[config.mk]
export PLATFORM = asap7
export DESIGN_NAME = fetch_sequencer_flat
export DESIGN_NICKNAME = d
export VERILOG_FILES = /design/src/rtl/fetch_pkg.sv /design/src/rtl/fetch_if.sv /design/src/rtl/fetch_out_reg.sv /design/src/rtl/fetch_sequencer.sv /design/src/flat_wrapper.sv
export SDC_FILE = /design/constraint.sdc
export NUM_CORES = 1
export LEC_CHECK = 0
export BUFFER_PORTS_ARGS = -buffer_cell BUFx2_ASAP7_75t_R
export CORE_MARGIN = 1
export CORE_UTILIZATION = 56
export CORNER = BC
export CTS_CLUSTER_SIZE = 40
export DETAILED_ROUTE_END_ITERATION = 8
export GPL_TIMING_DRIVEN = 1
export MAX_ROUTING_LAYER = M5
export PLACE_DENSITY = 0.94
export REMOVE_ABC_BUFFERS = 1
export SETUP_SLACK_MARGIN = 2.0
export SYNTH_ARGS = -nofsm -noshare
export SYNTH_HDL_FRONTEND = slang
export SYNTH_SLANG_ARGS = --single-unit
[constraint.sdc]
# times in ps, capacitances in fF
create_clock -name clk -period 470 [get_ports clk]
set_input_delay 94 -clock clk [delete_from_list [all_inputs] [get_ports clk]]
set_output_delay 94 -clock clk [all_outputs]
set_load 5 [all_outputs]
[src/rtl/fetch_pkg.sv]
// Shared types and constants for the instruction fetch sequencer.
// Holds the state enumeration, bus widths and the default memory-map limits.
package fetch_pkg;

  localparam int ADDR_W  = 4;
  localparam int INSTR_W = 32;

  localparam int                 DEF_LAST_ADDR = 14;
  localparam logic [INSTR_W-1:0] DEF_END_WORD  = 32'h0000_0000;

  typedef enum logic [1:0] {
    ST_IDLE  = 2'd0,
    ST_FETCH = 2'd1,
    ST_DONE  = 2'd2
  } state_e;

endpackage

[src/rtl/fetch_if.sv]
// Instruction-memory read port plus the valid/ready output slot of the sequencer.
// The master side is the sequencer; the slave side is memory plus consumer.
interface fetch_if;
  import fetch_pkg::*;

  logic               imem_read_en;
  logic [ADDR_W-1:0]  imem_address;
  logic [INSTR_W-1:0] imem_instruction;

  logic               instr_valid;
  logic [INSTR_W-1:0] instr_out;
  logic [ADDR_W-1:0]  instr_pc;
  logic               instr_ready;

  modport master (
    output imem_read_en,
    output imem_address,
    input  imem_instruction,
    output instr_valid,
    output instr_out,
    output instr_pc,
    input  instr_ready
  );

  modport slave (
    input  imem_read_en,
    input  imem_address,
    output imem_instruction,
    input  instr_valid,
    input  instr_out,
    input  instr_pc,
    output instr_ready
  );

endinterface

[src/rtl/fetch_out_reg.sv]
// Output slot: one instruction word with its fetch address and a valid flag.
// Flush beats load, and load beats consumer acceptance.
module fetch_out_reg
  import fetch_pkg::*;
(
  input  logic               clk,
  input  logic               rst_n,
  input  logic               load,
  input  logic               flush,
  input  logic [INSTR_W-1:0] load_data,
  input  logic [ADDR_W-1:0]  load_pc,
  input  logic               ready,
  output logic               valid,
  output logic [INSTR_W-1:0] data,
  output logic [ADDR_W-1:0]  pc
);

  // NOTE: sequential state uses non-blocking assignments so every register
  // samples its inputs from before the edge, regardless of block ordering.
  always_ff @(posedge clk or negedge rst_n) begin
    if (!rst_n) begin
      valid <= 1'b0;
      data  <= '0;
      pc    <= '0;
    end else if (flush) begin
      valid <= 1'b0;
    end else if (load) begin
      valid <= 1'b1;
      data  <= load_data;
      pc    <= load_pc;
    end else if (ready) begin
      valid <= 1'b0;
    end
  end

endmodule

[src/rtl/fetch_sequencer.sv]
// Sequential instruction fetcher: walks memory from address 0 until the end
// marker or the last address, with redirect support and a one-word output slot.
module fetch_sequencer
  import fetch_pkg::*;
#(
  parameter int                 LAST_ADDR = DEF_LAST_ADDR,
  parameter logic [INSTR_W-1:0] END_WORD  = DEF_END_WORD
) (
  input  logic              clk,
  input  logic              rst_n,
  input  logic              start,
  input  logic              redirect_valid,
  input  logic [ADDR_W-1:0] redirect_addr,
  output logic              busy,
  output logic              done,
  output logic              addr_err,
  fetch_if.master           bus
);

  localparam logic [ADDR_W-1:0] LAST = ADDR_W'(LAST_ADDR);

  state_e            state_q, state_d;
  logic [ADDR_W-1:0] pc_q, pc_d;
  logic              err_q, err_d;
  logic              can_capture;
  logic              slot_load;
  logic              slot_flush;

  assign can_capture = !bus.instr_valid || bus.instr_ready;

  // NOTE: every output of this block gets a default first so no path through
  // the case statement leaves a signal unassigned and infers a latch.
  always_comb begin
    state_d          = state_q;
    pc_d             = pc_q;
    err_d            = err_q;
    bus.imem_read_en = 1'b0;
    bus.imem_address = '0;
    slot_load        = 1'b0;
    slot_flush       = 1'b0;

    case (state_q)
      ST_IDLE: begin
        if (start) begin
          pc_d    = '0;
          state_d = ST_FETCH;
        end
      end

      ST_FETCH: begin
        bus.imem_address = pc_q;
        if (redirect_valid) begin
          // A redirect wins over any capture in the same cycle.
          slot_flush = 1'b1;
          if (redirect_addr > LAST) begin
            err_d   = 1'b1;
            state_d = ST_DONE;
          end else begin
            pc_d = redirect_addr;
          end
        end else if (can_capture) begin
          bus.imem_read_en = 1'b1;
          if (bus.imem_instruction == END_WORD) begin
            state_d = ST_DONE;
          end else begin
            slot_load = 1'b1;
            if (pc_q == LAST) begin
              state_d = ST_DONE;
            end else begin
              pc_d = pc_q + 1'b1;
            end
          end
        end
      end

      ST_DONE: begin
        if (start) begin
          err_d   = 1'b0;
          pc_d    = '0;
          state_d = ST_FETCH;
        end
      end

      default: state_d = ST_IDLE;
    endcase
  end

  always_ff @(posedge clk or negedge rst_n) begin
    if (!rst_n) begin
      state_q <= ST_IDLE;
      pc_q    <= '0;
      err_q   <= 1'b0;
    end else begin
      state_q <= state_d;
      pc_q    <= pc_d;
      err_q   <= err_d;
    end
  end

  fetch_out_reg u_out_reg (
    .clk       (clk),
    .rst_n     (rst_n),
    .load      (slot_load),
    .flush     (slot_flush),
    .load_data (bus.imem_instruction),
    .load_pc   (pc_q),
    .ready     (bus.instr_ready),
    .valid     (bus.instr_valid),
    .data      (bus.instr_out),
    .pc        (bus.instr_pc)
  );

  assign busy     = (state_q == ST_FETCH);
  assign done     = (state_q == ST_DONE) && !bus.instr_valid;
  assign addr_err = err_q;

endmodule

[src/flat_wrapper.sv]
// flat-port wrapper written by rule: the top's interface ports become plain ports
module fetch_sequencer_flat import fetch_pkg::*;
#(
  parameter int                 LAST_ADDR = DEF_LAST_ADDR,
  parameter logic [INSTR_W-1:0] END_WORD  = DEF_END_WORD
)
  (clk, rst_n, start, redirect_valid, redirect_addr, busy, done, addr_err, bus_imem_read_en, bus_imem_address, bus_imem_instruction, bus_instr_valid, bus_instr_out, bus_instr_pc, bus_instr_ready);
  fetch_if bus_i ();
  input  logic clk;
  input  logic rst_n;
  input  logic start;
  input  logic redirect_valid;
  input  logic [ADDR_W-1:0] redirect_addr;
  output logic busy;
  output logic done;
  output logic addr_err;
  output wire logic [$bits(bus_i.imem_read_en)-1:0] bus_imem_read_en;
  output wire logic [$bits(bus_i.imem_address)-1:0] bus_imem_address;
  input wire logic [$bits(bus_i.imem_instruction)-1:0] bus_imem_instruction;
  output wire logic [$bits(bus_i.instr_valid)-1:0] bus_instr_valid;
  output wire logic [$bits(bus_i.instr_out)-1:0] bus_instr_out;
  output wire logic [$bits(bus_i.instr_pc)-1:0] bus_instr_pc;
  input wire logic [$bits(bus_i.instr_ready)-1:0] bus_instr_ready;
  assign bus_imem_read_en = bus_i.imem_read_en;
  assign bus_imem_address = bus_i.imem_address;
  assign bus_i.imem_instruction = bus_imem_instruction;
  assign bus_instr_valid = bus_i.instr_valid;
  assign bus_instr_out = bus_i.instr_out;
  assign bus_instr_pc = bus_i.instr_pc;
  assign bus_i.instr_ready = bus_instr_ready;
  fetch_sequencer #(.LAST_ADDR(LAST_ADDR), .END_WORD(END_WORD)) u_core (.clk(clk), .rst_n(rst_n), .start(start), .redirect_valid(redirect_valid), .redirect_addr(redirect_addr), .busy(busy), .done(done), .addr_err(addr_err), .bus(bus_i));
endmodule
After elaboration in Yosys (flattened, before gate mapping) --
Index checks and enable logic that the tools add are counted.
Operators by class: bitwise logic cells 1, mux-type cells 31, $lt $le $gt $ge 1, reductions and logical operators 13, equality and inequality tests 13, $add $sub $neg 1
Operators with widths (count):
- $logic_not 32->1 | 1
- $mux 4 | 7
- $mux 1 | 15
- $mux 2 | 6
- $ne 3x3->1 const B | 3
- $pmux 4 s2 | 1
- $reduce_and 4->1 | 2
- $ne 3x2->1 const B | 2
- $reduce_and 6->1 | 1
- $add 4x1->4 const B | 1
- $eq 4x4->1 const B | 1
- $gt 4x4->1 const B | 1
- $ne 2x1->1 const B | 2
- $ne 2x2->1 const B | 2
- $ne 4x2->1 const B | 1
- $pmux 2 s2 | 1
- $reduce_bool 2->1 | 2
- $reduce_bool 3->1 | 1
- $eq 2x1->1 const B | 1
- $eq 2x2->1 const B | 1
- $logic_not 2->1 | 1
- $pmux 1 s2 | 1
- $reduce_and 2->1 | 1
- $reduce_or 2->1 | 1
- 4 further kinds | 4
Storage, ports and cells: output and inout bits 45, input bits 41, register bits 44

Logic depth before layout (Yosys ltp) --
Gate-level depths: netlist of run 1.
word-level depth 7, gate-level depth with buffers 8, mapped depth without buffers 6

By module --
From an unflattened synthesis of run 1, not the netlist that was laid out.
Second synthesis, totals: cells, all modules 244, area total of the unflattened synthesis 34.817 um2
By module, submodules not included:
- fetch_out_reg | instances 1, area an instance 24.378 um2, cells an instance 162
- fetch_sequencer | instances 1, area an instance 10.439 um2, cells an instance 82

Worst setup path after synthesis of run 1 --
No wires, ideal clock.
kind input -> output, start point input port redirect_valid, end point output port bus_imem_read_en, required time 376.0 ps, arrival 191.8 ps, stages on the path 5, slack 184.2 ps, cells stage by stage BUFx6f > OR3x1 > BUFx3 > BUFx3 > INVx1
On the way: longest elaborated chain between the ends 2
RTL lines:
- start: declaration | line flat_wrapper.sv:12 | input logic redirect_valid;
- $mux 1 | line fetch_sequencer.sv:52 | if (redirect_valid) begin
- $mux 1 | line fetch_sequencer.sv:42 | case (state_q)
- end: declaration | line flat_wrapper.sv:17 | output wire logic [$bits(bus_i.imem_read_en)-1:0] bus_imem_read_en;
Every way passes these cells.

Worst setup path in the final report of run 1 --
start point register u_core.state_q[0], end point output port bus_imem_read_en
On the way: longest elaborated chain between the ends 2
RTL lines:
- start: declaration | line fetch_sequencer.sv:22 | state_e state_q, state_d;
- start signal: assignment | line fetch_sequencer.sv:94 | state_q <= state_d;
- $eq 2x1->1 | line fetch_sequencer.sv:42
- $mux 1 | line fetch_sequencer.sv:42
Every way passes these cells.

==> impl_metrics.json, run 1 <==
{
  "maxSlewViolCount": 0,
  "deepest_clock_path_buffer_count": 2,
  "rr_startpoint": "u_core.state_q[0]$_DFFE_PN0P_",
  "antenna_violating_nets_left": 0,
  "cts_setup_buffers": 0,
  "setup_tns_ps": 0,
  "power.density_nw_per_um2": 20000,
  "synth_area_um2": 33.6,
  "required_ps": 376,
  "remaining_drcs": 0,
  "wl_m4_um": 98,
  "multi_input_area_um2": 13.3,
  "vias": 2765,
  "syn_avg_cell_area_um2": 0.138,
  "p_int_uw": 495,
  "synth_seq_cells": 44,
  "fin_crit_ps": 332,
  "ys_top_cells_by_area": "DFFASRHQNx1 50%, OA21x2 12%, OR3x1 11%",
  "fp-row-count": 28,
  "worst_r2r_path_depth": 6,
  "synth.most_common_cell": "INVx1",
  "die_w_um": 9.75,
  "wl_m2_um": 234,
  "synth-async-reset-ratio": 1.00,
  "fin_crit_sh": 0.707,
  "run_status": "complete, no violations",
  "avgRoutedWirePerCell_um": 1.71,
  "report.final.setup_viol": 0,
  "worst_min_path_class": "flip-flop to flip-flop",
  "clock_tree_from_tritoncts": "done",
  "ir_drop_uv": 4130,
  "path_class": "flip-flop to output port",
  "power_frac_seq": 0.337,
  "nFillCells": 288,
  "gr-usage-all-layers": 0.119,
  "gr-total-overflow": 0,
  "postPlaceCellArea_um2": 42.1,
  "grt_start_max_net_pins": 45,
  "antenna_diodes": 0,
  "worst_hold_slack_ps": 50.3,
  "synth_seq_area_share": 0.497,
  "first_pass_detailed_route_iteration_total": 4,
  "grt_setup_unrepaired": "no",
  "final_core_util": 0.739,
  "ctsHtreeMaxLevel": 2,
  "clk_root_buffer_cell": "BUFx2",
  "synth_top_cells_by_count": "50 x INVx1, 44 x DFFASRHQNx1, 42 x OR3x1, 40 x OA21x2, 11 x OR4x1",
  "arrival_ps": 238,
  "ys.warnings.count": 1,
  "final_std_cell_area_no_fill_um2": 42.9,
  "design.final.nets": 406,
  "routed-wl-m3_um": 349,
  "postSynth.topFlopCell": "DFFASRHQNx1",
  "maxCapViolCount": 0,
  "fin_worst_skew_ps": 3.80,
  "area_of_all_sequential_standard_cells_um2": 16.7,
  "insertion_delay_ps": 41,
  "synth_area_leader_cell": "DFFASRHQNx1",
  "share_clk_of_total_power": 0.095,
  "power.net_switching_uw": 361,
  "detailedRoute.firstIterationViolations": 62,
  "yosysUniqueCellTypes": 29,
  "endpoint_kind": "output port",
  "post_drt_via_cell_ratio": 6.55,
  "first_global_vias": 2503,
  "yosys.area.top_type_share": 0.497,
  "detailedPlacementHpwl_um": 543,
  "share_comb_of_total_power": 0.569,
  "floorplan.initialDensity": 0.579,
  "syn_inst": 243,
  "tritoncts_num_sinks": 44,
  "synthToLayoutAreaGrowth_pct": 27.6,
  "port_buffers": 85,
  "tightestPinTransition_ps": 141,
  "power.switching_fraction": 0.422,
  "critical_path_startpoint_category": "flip-flop",
  "dieArea_um2": 95.0,
  "num_io_pins": 86,
  "place.gp.congestion": 0.605,
  "holdPathStages": 2,
  "final-hold-violation-count": 0,
  "total_power_uw": 856,
  "post_route_cells_drive_above_1_share": 0.388,
  "clk_pin_slew_worst_paths_ps": 30,
  "cts-buffers-inserted": 5,
  "die_h_um": 9.75,
  "postCtsResizedCells": 0,
  "overall_routed_net_length_um": 722,
  "design.core.area_um2": 58.0,
  "postCtsHoldBufs": 0,
  "grt_pass1_wl_mm": 1.14,
  "hold_path.startpoint": "u_core.u_out_reg.data[29]$_DFFE_PN0P_",
  "relSlewSlack": 0.561,
  "worst_setup_path_start": "u_core.state_q[0]$_DFFE_PN0P_",
  "cellLeakagePower_nw": 20.2,
  "max_freq_ghz": 3.01,
  "cp_max_fo": 38
}
through the flow:
step           setup WS [ps]  std cells
3_5_place_dp             142        414
3_3_place_gp             144        414
2_1_floorplan            149        272
4_1_cts                  141        422
6_report                 138        422
5_1_grt                  132        422
cell type report:
type,instances,share of cell area
clock buffer,7,0.0167
multi-input combinational,133,0.310
timing repair buffer,86,0.147
tap,56,0.0381
sequential,44,0.389
clock inverter,1,0.00170
tie,44,0.0449
inverter,51,0.0531
power by group through the flow:
stage                     Clock (mW)  Sequential [mW]  Combinational (mW)
after floorplan                    0            0.287               0.371
after global placement             0            0.291               0.481
after detailed placement           0            0.292               0.486
after CTS                     0.0811            0.288               0.487
after global routing          0.0849            0.291               0.503
final                         0.0811            0.288               0.487
critical path: stages (launching register included):
cell and delay, ps:
DFFASRHQNx1 70, INVx4 19, NAND2x2 11, OR3x1 23, BUFx3 29, INVx1 14
BUFx2 22
cells by family (layout without fill, tap and decap cells):
| group | Yosys count | after routing | share of synthesized area |
|---|---|---|---|
| DFF | 44 | 44 | 0.497 |
| AOI/OAI and AO/OA | 54 | 54 | 0.169 |
| xor gates and xnor gates | 1 | 1 | 0.00477 |
| and+or+nand+nor | 78 | 78 | 0.222 |
| other | 1 | 44 | 0.00130 |
| buffers and inverters | 65 | 145 | 0.107 |
layout by cell type (no fill, tap or decap):
cell and n:
BUFx2 90, INVx1 50, DFFASRHQNx1 44, TIEHIx1 44, OR3x1 42, OA21x2 40
OR4x1 11, NOR2x1 8, AND3x1 7, AO32x1 5, AO21x1 4, AO22x1 3
BUFx8 2, INVx4 1, NAND2x2 1, AND4x2 1, NOR2x2 1, AND5x1 1
AND4x1 1, AND5x2 1, NOR3x1 1, NAND2x1 1, OAI21x1 1, AND2x2 1
XNOR2x2 1, OR2x2 1, AOI22x1 1, INVx3 1, BUFx3 1
state kept, by name, summed over array words and instances, names as in the netlist:
register	cells
u_core.addr_err	1
u_core.u_out_reg.pc	4
u_core.state_q	2
u_core.u_out_reg.data	32
u_core.u_out_reg.valid	1
u_core.pc_q	4
final timing paths:
path | to | slack [ps]
max | bus_imem_read_en | 138
min | u_core.u_out_reg.data[29]$_DFFE_PN0P_ | 50
max reg2reg | u_core.u_out_reg.data[7]$_DFFE_PN0P_ | 198
min reg2reg | u_core.u_out_reg.data[29]$_DFFE_PN0P_ | 50
max in group asynchronous | u_core.state_q[1]$_DFFE_PN0P_ | 365
min in group asynchronous | u_core.u_out_reg.data[24]$_DFFE_PN0P_ | 75
per-layer routing:
| metal | vias to the layer above | part of all wire | GRT usage |
|---|---|---|---|
| M1 | 1012 | - | - |
| M2 | 1426 | 0.32 | 0.202 |
| M3 | 267 | 0.48 | 0.181 |
| M4 | 60 | 0.14 | 0.0299 |
| M5 | 0 | 0.054 | 0.0339 |
| M6 | 0 | 0 | - |
| M7 | - | 0 | - |
Note: power is estimated with default switching activity, not from simulation.
==> inputs of run 2 (changes only) <==
- CORE_UTILIZATION: 56 -> 52
- PLACE_DENSITY: 0.94 -> 0.89
- clock period: 470 -> 342 ps (I/O delays scaled with it)
==> run 2 against run 1 <==
  * Sequential share of layout area shrank 0.15 points
  * Clock-buffer cell count is 1 lower
  * Clock power is 29% higher
  * Global-route usage fell by 0.58 points
  * Combinational power increased by 37%
  * Utilization is 5.2 points lower
  * Critical path depth decreased by 1
  * Register-to-register slack worse by 120 ps
  * Wire length down 3.7%
  * Non-clock buffer count rose by 2
  * Total power grew 36%
  * Clock skew fell by 0.21 ps
  * Highest routed layer unchanged
==> impl_metrics.json, run 2 (synthesis gave the netlist of run 1 again) <==
{
  "run_status": "complete, no violations",
  "design.core.area_um2": 62.6,
  "critical_path.max_stage_delay_ps": 70,
  "wl_m4_um": 77,
  "fin_worst_skew_ps": 3.59,
  "fp-row-count": 29,
  "gr-total-overflow": 0,
  "first_pass_detailed_route_iteration_total": 4,
  "final-hold-violation-count": 0,
  "endpoint_kind": "output port",
  "antenna_violating_nets_left": 0,
  "maxCapViolCount": 0,
  "detailedPlacementHpwl_um": 541,
  "clk_root_buffer_cell": "BUFx2",
  "overall_routed_net_length_um": 695,
  "vias": 2679,
  "avgRoutedWirePerCell_um": 1.63,
  "cts-buffers-inserted": 5,
  "tightestPinTransition_ps": 149,
  "num_io_pins": 86,
  "cellLeakagePower_nw": 20.4,
  "relSlewSlack": 0.534,
  "worst_min_path_class": "primary input to flip-flop",
  "grt_pass1_wl_mm": 1.13,
  "total_power_mw": 1.17,
  "first_global_vias": 2510,
  "clock_tree_from_tritoncts": "done",
  "largest_register_ff_count": 32,
  "synthToLayoutAreaGrowth_pct": 28.1,
  "tritoncts_num_sinks": 44,
  "place.gp.congestion": 0.574,
  "layout_common_cells": "90 x BUFx2, 50 x INVx1, 44 x DFFASRHQNx1, 44 x TIEHIx1, 42 x OR3x1",
  "gr-usage-all-layers": 0.113,
  "antenna_diodes": 0,
  "detailedRoute.firstIterationViolations": 52,
  "clk_pin_slew_worst_paths_ps": 29,
  "insertion_delay_ps": 41,
  "grt_setup_unrepaired": "no",
  "path_class": "flip-flop to output port",
  "nFillCells": 352,
  "floorplan.initialDensity": 0.537,
  "fin_crit_ps": 300,
  "post_drt_via_cell_ratio": 6.29,
  "worst_hold_slack_ps": 40.6,
  "path_delay_family": "flip-flops",
  "crit_slowest_cell": "DFFASRHQNx1",
  "max_freq_ghz": 3.33,
  "power.density_nw_per_um2": 27100,
  "cell_count_post_placement": 418,
  "required_ps": 274,
  "grt_start_max_net_pins": 45,
  "commonest_non_fill_non_tap_cell_in_the_layout": "BUFx2",
  "final_core_util": 0.688,
  "critical_path_startpoint_category": "flip-flop",
  "report.final.setup_viol": 0,
  "largest-register": "u_core.u_out_reg.data",
  "remaining_drcs": 0,
  "routed-wl-m3_um": 331,
  "critical_path.n_buffers_inverters": 3,
  "maxSlewViolCount": 0,
  "ctsHtreeMaxLevel": 2,
  "arrival_ps": 232,
  "largest_registers": "u_core.u_out_reg.data: 32 flops, u_core.pc_q: 4 flops, u_core.u_out_reg.pc: 4 flops",
  "dieArea_um2": 101,
  "cp_max_fo": 14,
  "die_w_um": 10.0,
  "finish.cell_count_without_fillers": 426,
  "port_buffers": 85,
  "cts_setup_buffers": 0,
  "deepest_clock_path_buffer_count": 2,
  "wl_m2_um": 243,
  "fin_crit_sh": 0.879,
  "die_h_um": 10.0,
  "postCtsResizedCells": 0,
  "ir_drop_uv": 4700,
  "design.final.nets": 408,
  "worstPathCellList": "INVx4 > NAND2x2 > OR3x1 > INVx1 > BUFx2",
  "setup_tns_ps": 0,
  "postCtsHoldBufs": 0,
  "post_route_cells_drive_above_1_share": 0.391
}
==> run 2: cell types whose count changed in the layout (fill, tap and decap cells not counted) <==
cell | previous run | this run
INVx5 | 0 | 1
BUFx3 | 1 | 3
BUFx8 | 2 | 1
==> run 2: metal layers <==
layer,up-vias,GRT usage,part of all wire
M6,0,-,0
M3,191,0.175,0.48
M7,-,-,0
M5,0,0.0336,0.060
M4,53,0.0322,0.11
M1,1016,-,-
M2,1419,0.184,0.35
==> run 2: path summary, 6_finish.rpt <==
kind	from	end	slack [ps]	cells past startpoint
worst max register to register	u_core.state_q[0]$_DFFE_PN0P_	u_core.u_out_reg.data[25]$_DFFE_PN0P_	80	5
max in group asynchronous	rst_n	u_core.u_out_reg.data[3]$_DFFE_PN0P_	261	1
min in group asynchronous	rst_n	u_core.u_out_reg.data[11]$_DFFE_PN0P_	46	1
worst min register to register	u_core.u_out_reg.data[10]$_DFFE_PN0P_	u_core.u_out_reg.data[10]$_DFFE_PN0P_	50	2
worst min-delay path	start	u_core.state_q[0]$_DFFE_PN0P_	41	3
worst max-delay path	u_core.state_q[0]$_DFFE_PN0P_	bus_imem_read_en	42	5
==> run 2: power by group <==
| part | leakage, nW | switching, mW | internal, mW |
|---|---|---|---|
| logic | 14.5 | 0.379 | 0.289 |
| registers | 5.33 | 0.0508 | 0.344 |
| clock network | 0.500 | 0.0671 | 0.0374 |
| total | 20.4 | 0.497 | 0.671 |
==> run 2: cell type report <==
class	instances	area (um2)	area share
clock inverter	2	0.175	0.00407
multi-input combinational	133	13.3	0.309
sequential	44	16.7	0.388
clock buffer	6	0.539	0.0125
tie	44	1.92	0.0447
inverter	51	2.27	0.0529
tap	58	1.69	0.0393
timing repair buffer	88	6.46	0.150
==> run 2: stage by stage <==
| step | setup WS [ps] | cell area, um2 |
|---|---|---|
| floorplan | 60.2 | 34.2 |
| CTS | 42.3 | 43.0 |
| global route | 33.0 | 43.0 |
| detailed placement | 85.9 | 42.3 |
| finish | 41.5 | 43.0 |
| global placement | 88.5 | 42.3 |
==> run 2: worst reg2reg max path, delay by kind of cell (launching register included) <==
family | cells | stage delay (ps)
buffers and inverters | 1 | 21
DFF | 1 | 70
and+or+nand+nor | 3 | 117
AOI/OAI and AO/OA | 1 | 42
==> inputs of run 3 (changes only) <==
- GPL_TIMING_DRIVEN: 1 -> 0
- PLACE_DENSITY: 0.89 -> 0.88
- SYNTH_HIERARCHICAL: unset -> 1
- SYNTH_MINIMUM_KEEP_SIZE: unset -> 0
==> run 3 against run 2 <==
  * Total power decreased by 10%
  * Critical path depth increased by 2
  * Highest routed layer unchanged
  * Area after synthesis increased by 3.6%
  * Maximum frequency decreased by 6.1%
  * Clock-buffer cell count decreased by 1
  * Clock power decreased by 28%
  * Sequential power decreased by 9.4%
  * Design area increased by 0.30%
  * Flip-flop and latch count unchanged
  * Die area increased by 2.9%
==> impl_metrics.json, run 3 <==
{
  "design.final.nets": 406,
  "avgRoutedWirePerCell_um": 1.68,
  "overall_routed_net_length_um": 709,
  "clk_root_buffer_cell": "BUFx2",
  "post_route_cells_drive_above_1_share": 0.386,
  "num_io_pins": 86,
  "die_h_um": 10.2,
  "power.switching_fraction": 0.446,
  "syn_inst": 244,
  "critical_path.max_stage_delay_ps": 95,
  "antenna_diodes": 0,
  "port_buffers": 85,
  "cts-buffers-inserted": 5,
  "wl_m4_um": 65,
  "vias": 2660,
  "report.final.setup_viol": 0,
  "final-hold-violation-count": 0,
  "detailedRoute.firstIterationViolations": 38,
  "cellLeakagePower_nw": 19.2,
  "place.gp.congestion": 0.586,
  "path_delay_family": "simple AND/OR/NAND/NOR gates",
  "postCtsHoldBufs": 0,
  "path_class": "primary input to flip-flop",
  "post_synth_xor_area_fraction": 0,
  "layout_common_cells": "90 x BUFx2, 47 x INVx1, 44 x DFFASRHQNx1, 44 x TIEHIx1, 43 x AND3x1",
  "dieArea_um2": 104,
  "arrival_ps": 345,
  "remaining_drcs": 0,
  "grt_start_max_net_pins": 45,
  "critical_path_startpoint_category": "primary input",
  "worst_min_path_class": "primary input to flip-flop",
  "clk_pin_slew_worst_paths_ps": 26,
  "maxCapViolCount": 0,
  "yosys.area.top_type_share": 0.479,
  "tritoncts_num_sinks": 44,
  "relSlewSlack": 0.457,
  "crit_slowest_cell": "NAND2x2",
  "grt_pass1_wl_mm": 1.18,
  "routed-wl-m3_um": 335,
  "gr-total-overflow": 0,
  "power_frac_seq": 0.342,
  "top_signal_layer_used": "M5",
  "tightestPinTransition_ps": 174,
  "synth_top_cells_by_count": "47 x INVx1, 44 x DFFASRHQNx1, 43 x AND3x1, 29 x AO21x2, 9 x OR4x1",
  "largest_register_ff_count": 32,
  "grt_setup_unrepaired": "no",
  "synth_area_leader_cell": "DFFASRHQNx1",
  "synth-async-reset-ratio": 1.00,
  "ys.warnings.count": 34,
  "synthSimpleGateAreaFrac": 0.218,
  "design.core.area_um2": 66.0,
  "cp_max_fo": 36,
  "syn_avg_cell_area_um2": 0.143,
  "cts_setup_buffers": 0,
  "worstPathCellList": "BUFx2 > OR4x1 > NOR2x1 > AND4x1 > AOI211x1 > NAND2x2 > AO21x2",
  "fin_worst_skew_ps": 2.72,
  "required_ps": 367,
  "synth_seq_area_share": 0.479,
  "first_pass_detailed_route_iteration_total": 4,
  "antenna_violating_nets_left": 0,
  "gr-usage-all-layers": 0.116,
  "synth_seq_cells": 44,
  "ctsHtreeMaxLevel": 2,
  "critical_path.n_buffers_inverters": 1,
  "wl_m2_um": 258,
  "insertion_delay_ps": 38,
  "p_int_uw": 580,
  "commonest_non_fill_non_tap_cell_in_the_layout": "BUFx2",
  "share_clk_of_total_power": 0.073,
  "postCtsResizedCells": 0,
  "first_global_vias": 2645,
  "synthToLayoutAreaGrowth_pct": 24.0,
  "largest-register": "u_core/u_out_reg/data",
  "adder_cell_share_of_the_synthesized_area": 0,
  "yosysUniqueCellTypes": 37,
  "die_w_um": 10.2,
  "power.density_nw_per_um2": 24200,
  "final_core_util": 0.653,
  "maxSlewViolCount": 0,
  "fin_crit_ps": 320,
  "synth.most_common_cell": "INVx1",
  "final_std_cell_area_no_fill_um2": 43.2,
  "detailedPlacementHpwl_um": 521,
  "synth_comb_area_leader": "simple AND/OR/NAND/NOR gates",
  "fin_crit_sh": 0.935,
  "max_freq_ghz": 3.13,
  "floorplan.initialDensity": 0.527,
  "ys_top_cells_by_area": "DFFASRHQNx1 48%, AND3x1 11%, AO21x2 8.5%",
  "ir_drop_uv": 4370,
  "clock_tree_from_tritoncts": "done",
  "postSynth.topFlopCell": "DFFASRHQNx1",
  "post_drt_via_cell_ratio": 6.29,
  "synth_area_um2": 34.8,
  "endpoint_kind": "flip-flop",
  "largest_registers": "u_core/u_out_reg/data: 32 flops, u_core/pc_q: 4 flops, u_core/u_out_reg/pc: 4 flops",
  "fp-row-count": 30,
  "share_comb_of_total_power": 0.585,
  "deepest_clock_path_buffer_count": 2,
  "run_status": "complete, no violations",
  "postPlaceCellArea_um2": 42.6,
  "synth-compound-area-share": 0.175,
  "power.net_switching_uw": 467
}
-- run 3: changes by cell type in the layout (fill, tap and decap cells not counted), sizes merged, moves of 3 or more --
| cell | change |
|---|---|
| AND3 | +37 |
| AO21 | +33 |
| AO22 | -3 |
| BUF | -4 |
| OA21 | -37 |
| OR3 | -38 |
-- run 3: metrics by stage --
| step | instances | TNS, ps | worst slack, ps | total power [mW] | hold WS, ps |
|---|---|---|---|---|---|
| after floorplan | 272 | -384 | -11.7 | 0.826 | 51.5 |
| after global placement | 417 | -2591 | -74.8 | 0.972 | 47.8 |
| after detailed placement | 417 | -2691 | -76.5 | 0.980 | 47.8 |
| after CTS | 423 | 0 | 23.0 | 1.05 | 41.0 |
| after global routing | 423 | 0 | 12.0 | 1.08 | 41.0 |
| final | 423 | 0 | 22.1 | 1.05 | 42.2 |
-- run 3: per-layer routing --
metal,global-route usage,vias to the layer above
M1,-,1023
M2,0.183,1400
M3,0.184,185
M4,0.0339,52
M5,0.0369,0
M6,-,0
M7,-,-
-- run 3: power by group through the flow --
stage / Clock, mW / Sequential (mW) / Combinational (mW)
finish: 0.0759 / 0.358 / 0.612
detailed placement: 0 / 0.364 / 0.616
global placement: 0 / 0.362 / 0.610
floorplan: 0 / 0.358 / 0.468
global route: 0.0806 / 0.362 / 0.638
CTS: 0.0767 / 0.358 / 0.615
-- run 3: final cells by class --
cell class,count,area (um2)
flip-flops and latches,44,16.7
clock buffers,5,0.365
repair buffers,85,6.20
tie cells,44,1.92
inverters,51,2.39
fillers,376,22.9
multi-input cells,134,13.9
well taps,60,1.75
-- run 3: cells by family (layout without fill, tap and decap cells) --
logic type             count (synthesis)  after routing
flip-flops                            44             44
AO/OA/AOI/OAI                         55             56
buffers and inverters                 65            141
other                                  2             44
AND/OR/NAND/NOR                       78             78
-- run 3: worst min-delay path, stage by stage --
cell     delay (ps)
BUFx2            12
AOI22x1           8
AOI21x1           7
-- run 3: worst paths after layout --
kind,from,end,slack [ps],cells after the start
setup reg to reg,u_core/state_q[1]$_DFFE_PN0P_,u_core/u_out_reg/data[2]$_DFFE_PN0P_,37,5
min in group asynchronous,rst_n,u_core/u_out_reg/data[27]$_DFFE_PN0P_,53,1
setup / recovery,bus_imem_instruction[25],u_core/u_out_reg/data[2]$_DFFE_PN0P_,22,7
max in group asynchronous,rst_n,u_core/u_out_reg/data[25]$_DFFE_PN0P_,262,1
hold reg to reg,u_core/u_out_reg/pc[0]$_DFFE_PN0P_,u_core/u_out_reg/pc[0]$_DFFE_PN0P_,48,2
hold / removal,redirect_addr[0],u_core/pc_q[0]$_DFFE_PN0P_,42,3
